[src/rtl/spi_baud_generator.sv]
// SPI serial clock generator: divides pclk into sclk and produces the
// edge-announcing strobes used by the shift-register stage.
module spi_baud_generator (
  input  logic        pclk,
  input  logic        preset,
  input  logic        ss,
  input  logic [1:0]  spi_mode,
  input  logic        spiswai,
  input  logic        cpol,
  input  logic        cpha,
  input  logic [2:0]  sppr,
  input  logic [2:0]  spr,
  output logic        sclk,
  output logic [11:0] baudratedivisor,
  output logic        flaglow,
  output logic        flaghigh,
  output logic        flagslow,
  output logic        flagshigh
);

  logic [2:0]  sh_sppr;
  logic [2:0]  sh_spr;
  logic        sh_cpol;
  logic [11:0] cnt;
  logic [11:0] presc;
  logic [11:0] half;
  logic [11:0] half_m1;
  logic [11:0] half_m2;
  logic        running;
  logic        at_end;
  logic        at_early;
  logic        strobe_en;
  logic [1:0]  cfg_unused;

  // cpha belongs to the shift stage; sh_cpol mirrors the idle level loaded with sclk
  assign cfg_unused = {cpha, sh_cpol};

  assign running = ~ss & ((spi_mode == 2'b00) | ((spi_mode == 2'b01) & ~spiswai));

  assign presc           = {9'd0, sh_sppr} + 12'd1;
  assign half            = presc << sh_spr;
  assign baudratedivisor = presc << ({1'b0, sh_spr} + 4'd1);
  assign half_m1         = half - 12'd1;
  assign half_m2         = half - 12'd2;

  assign at_end   = (cnt == half_m1);
  // with a one-cycle half period the early strobe coincides with the normal one
  assign at_early = (half == 12'd1) ? at_end : (cnt == half_m2);

  assign strobe_en = running & ~preset;
  assign flaglow   = strobe_en & ~sclk & at_end;
  assign flaghigh  = strobe_en &  sclk & at_end;
  assign flagslow  = strobe_en & ~sclk & at_early;
  assign flagshigh = strobe_en &  sclk & at_early;

  // Shadow configuration: tracks live inputs only while idle
  always_ff @(posedge pclk or posedge preset) begin
    if (preset) begin
      sh_sppr <= 3'd0;
      sh_spr  <= 3'd0;
      sh_cpol <= 1'b0;
    end else if (!running) begin
      sh_sppr <= sppr;
      sh_spr  <= spr;
      sh_cpol <= cpol;
    end
  end

  // Half-period counter and sclk toggle
  always_ff @(posedge pclk or posedge preset) begin
    if (preset) begin
      cnt  <= 12'd0;
      sclk <= 1'b0;
    end else if (!running) begin
      cnt  <= 12'd0;
      sclk <= cpol;
    end else if (at_end) begin
      cnt  <= 12'd0;
      sclk <= ~sclk;
    end else begin
      cnt  <= cnt + 12'd1;
    end
  end

endmodule

[config.mk]
export PLATFORM = asap7
export DESIGN_NAME = spi_baud_generator
export DESIGN_NICKNAME = d
export VERILOG_FILES = /design/src/rtl/spi_baud_generator.sv
export SDC_FILE = /design/constraint.sdc
export NUM_CORES = 1
export LEC_CHECK = 0
export ABC_AREA = 0
export ABC_CLOCK_PERIOD_IN_PS = 580
export BUFFER_PORTS_ARGS = -buffer_cell BUFx2_ASAP7_75t_R
export CELL_PAD_IN_SITES_DETAIL_PLACEMENT = 1
export CELL_PAD_IN_SITES_GLOBAL_PLACEMENT = 1
export CORE_MARGIN = 2
export CORE_UTILIZATION = 42
export CORNER = TC
export CTS_BUF_LIST = BUFx16f_ASAP7_75t_R
export DETAILED_ROUTE_END_ITERATION = 10
export PLACE_DENSITY_LB_ADDON = 0.1
export SYNTH_ARGS = -nofsm -noshare
export SYNTH_HDL_FRONTEND = slang
export SYNTH_SLANG_ARGS = --single-unit
[constraint.sdc]
# times in ps, capacitances in fF
create_clock -name pclk -period 580 [get_ports pclk]
set_clock_uncertainty 20 [all_clocks]
set_input_delay 87 -clock pclk [delete_from_list [all_inputs] [get_ports pclk]]
set_output_delay 87 -clock pclk [all_outputs]
set_load 2 [all_outputs]
==> summary.md <==
## Run status
- completed — run status

## Setup path
- 107 ps — register-to-register setup slack
- 11 — crit-path max FO
- 9 — depth of the most critical reg-to-reg path
- sh_spr[0] — startpoint of the worst register-to-register path
- flop to primary output — path type of the worst setup path
- flop — startpoint type of the worst setup path
- primary output — crit end category
- cnt[2] — Critical R2R Capture
- 473 ps — required time worst endpoint
- 458 ps — data arrival time of the critical path

## Final layout
- 36.71 sq um — Post-Layout Inst Area
- 536 — total of fill cells in the finished design
- 13.07% — area added between synthesis and finish
- 362 — Non-Filler Instances
- 0 — final antenna diode count
- 315 — Total Nets Final
- 39.33% — share of layout cells above drive strength 1

## Yosys
- DFFASRHQNx1_ASAP7_75t_R (22%), AO21x1_ASAP7_75t_R (7.5%), AND2x2_ASAP7_75t_R (5.9%) — most area-consuming cells after synthesis
- 30.94% — simple logic cell fraction of the synthesized area
- 43 — Unique masters post-synth
- 26.58% — share of the synthesized area in compound gates (AO/OA/AOI/OAI)
- 32.47 sq um — cell area after synthesis
- 22.18% — fraction of post-synthesis cell area in the top cell type by area
- 264 — number of instances in the synthesized netlist
- 0.1230 sq um — average footprint of a synthesized cell
- 19 — synthesis-stage register bit count
- 100.0% — async set-or-reset flop fraction in the synthesized netlist
- AO21x1_ASAP7_75t_R (28), AND2x2_ASAP7_75t_R (22), AND3x1_ASAP7_75t_R (19), DFFASRHQNx1_ASAP7_75t_R (19), INVx1_ASAP7_75t_R (16) — list of most frequent post-synthesis cells
- 10.46% — area share of xor/xnor cells in the synthesized design
- 0% — adder-cell share of the synthesized area
- 1 — Yosys warning count
- simple AND/OR/NAND/NOR gates — combinational family with the most area after synthesis
- 22.18% — fraction of the yosys area taken by sequential cells
- DFFASRHQNx1_ASAP7_75t_R — ys flop type
- DFFASRHQNx1_ASAP7_75t_R — library cell occupying the most area in the post-synthesis netlist
- AO21x1_ASAP7_75t_R — most numerous cell in the Yosys netlist

## Clocking
- done — TritonCTS clock tree
- 2 — largest buffer count on any clock path
- 37 ps — clock latency at the later pin of the worst-skew pair
- BUFx16f_ASAP7_75t_R — clock root buffer
- 0 — post-CTS setup buffers
- 0 — Gates resized, CTS repair
- 19 — CTS Sinks
- 1 — htree depth
- 10 ps — Clock transition at path regs
- 0 — cts-stage hold buffer count
- 3 — number of buffers added by the clock tree synthesis step

## Timing
- 0 ps — total negative slack
- 97.33% — final cycle utilization of the critical path
- 67.89% — Worst slew margin
- 102.8 ps — Worst Max-Slew Pin Slew
- 564.5 ps — clock period minus worst slack
- 15.47 ps — least setup slack across all paths after layout
- no — unrepaired setup endpoints after global routing
- 0 — Max Transition Viols Final
- 0 — number of endpoints with negative hold slack in the final report
- 0 — final-report setup violation count
- 1771 MHz — FMAX

## Global routing
- 2.028% — M4 Track Usage GR
- M2 — routing layer with the top usage in global route
- 21 — pin count of the biggest net entering global routing
- 11.04% — GRT M3 Usage
- 1154 um — wire length of the first global-routing pass
- 11.86% — M2 Use GR
- 0 — global route overflow
- 5.333% — global-route usage over all layers
- 2,321 — vias in the first global route

## Floorplanning
- 31 — top-level I/O count
- 72.77 sq um — Core Footprint
- 31 — # rows
- 12.79 um — overall die height
- 12.79 um — chip width
- 163.6 sq um — die area
- 44.62% — Initial Utilization

## Routing
- 0 — number of nets still failing antenna checks after routing
- 6.892 — Vias per Instance
- 2.011 um — Avg WL per Cell
- 0 — DRC violation count after routing
- 728 um — final wirelength
- 33 — first-iteration detailed-routing DRC count
- 2,495 — via count
- 2 — first-pass iteration count of the detailed router

## Place
- 358 — placed cell count
- 0.5464 — GPL Wtd Cong
- 35.69 sq um — placed standard-cell area
- 58.09 ps — worst setup slack before clock tree synthesis
- 586.1 um — HPWL after detailed placement
- 28 — Port-buffer cells

## Worst hold path
- spr[1] — hold wc startpoint
- sh_spr[1] — Worst Hold Path EP
- 2 — Hold Path Cell Cnt
- input pin to flop — HP Class

## Power
- 3947 nW/um^2 — PD cells
- 1.708 mV — worst vdd ir
- 28.76 nW — leakage

## Job
- 0 — number of max-capacitance violations reported

## registers in the layout, summed over array words and instances, names as in the netlist
register  count
cnt          12
sh_spr        3
sclk          1
sh_sppr       3
## final cells by class
type	count	area [sq um]	share of cell area (%)
clock buffers	3	0.9623	2.621
repair buffers	36	2.741	7.466
tie cells	20	0.8748	2.383
multi-input cells	200	22.07	60.13
clock inverters	1	0.05832	0.1589
inverters	21	0.9914	2.701
well taps	62	1.808	4.925
flip-flops and latches	19	7.203	19.62
## per-stage QoR
step / power [mW] / util, % / hold WS (ps)
floorplan: 0.08573 / - / 53.23
global placement: 0.09283 / 49.05 / 56.10
detailed placement: 0.09309 / 49.05 / 57.24
CTS: 0.1456 / 50.45 / 51.08
global route: 0.1500 / 50.45 / 51.44
finish: 0.1449 / 50.45 / 51.99
## power breakdown
part	internal [mW]	leakage (nW)	switching (mW)	total, mW
logic	0.0295	24.2	0.0330	0.0625
clock network	0.0362	1.59	0.0161	0.0523
registers	0.0265	2.94	0.00352	0.0301
total	0.0922	28.8	0.0526	0.145
## how the worst max path moves through the flow
stage,cells past startpoint,slack [ps],to,start
3_3_place_gp,10,58,flagslow,sh_spr[0]
4_1_cts,10,16,flagslow,sh_sppr[2]
6_report,10,15,flagslow,sh_sppr[2]
2_1_floorplan,11,92,flagshigh,sh_sppr[1]
5_1_grt,10,0.06,flagshigh,sh_spr[0]
3_5_place_dp,10,58,flagshigh,sh_spr[0]
## cells in the final DEF, fill, tap and decap left out, drive strengths merged
cell type / instances
AND2: 23
AND3: 23
AND4: 10
AND5: 3
AO21: 28
AO211: 1
AO22: 1
AO221: 1
AO31: 2
AO32: 2
AOI21: 5
AOI211: 4
AOI22: 3
AOI221: 1
BUF: 39
DFFASRHQN: 19
INV: 22
NAND2: 10
NAND3: 3
NOR2: 6
NOR3: 1
OA21: 8
OA211: 5
OA31: 1
OAI21: 11
OAI22: 1
OR2: 4
OR3: 14
OR4: 7
OR5: 1
TIEHI: 19
TIELO: 1
XNOR2: 14
XOR2: 7
## per-layer routing
layer  vias up  routed length [um]
M5           0                  10
M2        1416                 300
M3          85                 357
M6           0                   0
M4          12                  60
M1         982                   -
M7           -                   0
## worst max-delay path, cell delays in order, from the launching register on
cell and delay, ps:
DFFASRHQNx1_ASAP7_75t_R 97, XNOR2x1_ASAP7_75t_R 42, OR3x1_ASAP7_75t_R 39, AO21x1_ASAP7_75t_R 31, AO21x1_ASAP7_75t_R 32, AO21x1_ASAP7_75t_R 27, XNOR2x2_ASAP7_75t_R 30, AND4x1_ASAP7_75t_R 29
AND5x1_ASAP7_75t_R 44, OA211x2_ASAP7_75t_R 28, BUFx2_ASAP7_75t_R 21
## logic make-up after synthesis
| family | after synthesis |
|---|---|
| AND/OR/NAND/NOR | 105 |
| AO/OA/AOI/OAI | 74 |
| buffers and inverters | 43 |
| XOR/XNOR | 21 |
| flip-flops | 19 |
| other | 2 |
No activity file was read; power rests on OpenSTA's default activity.
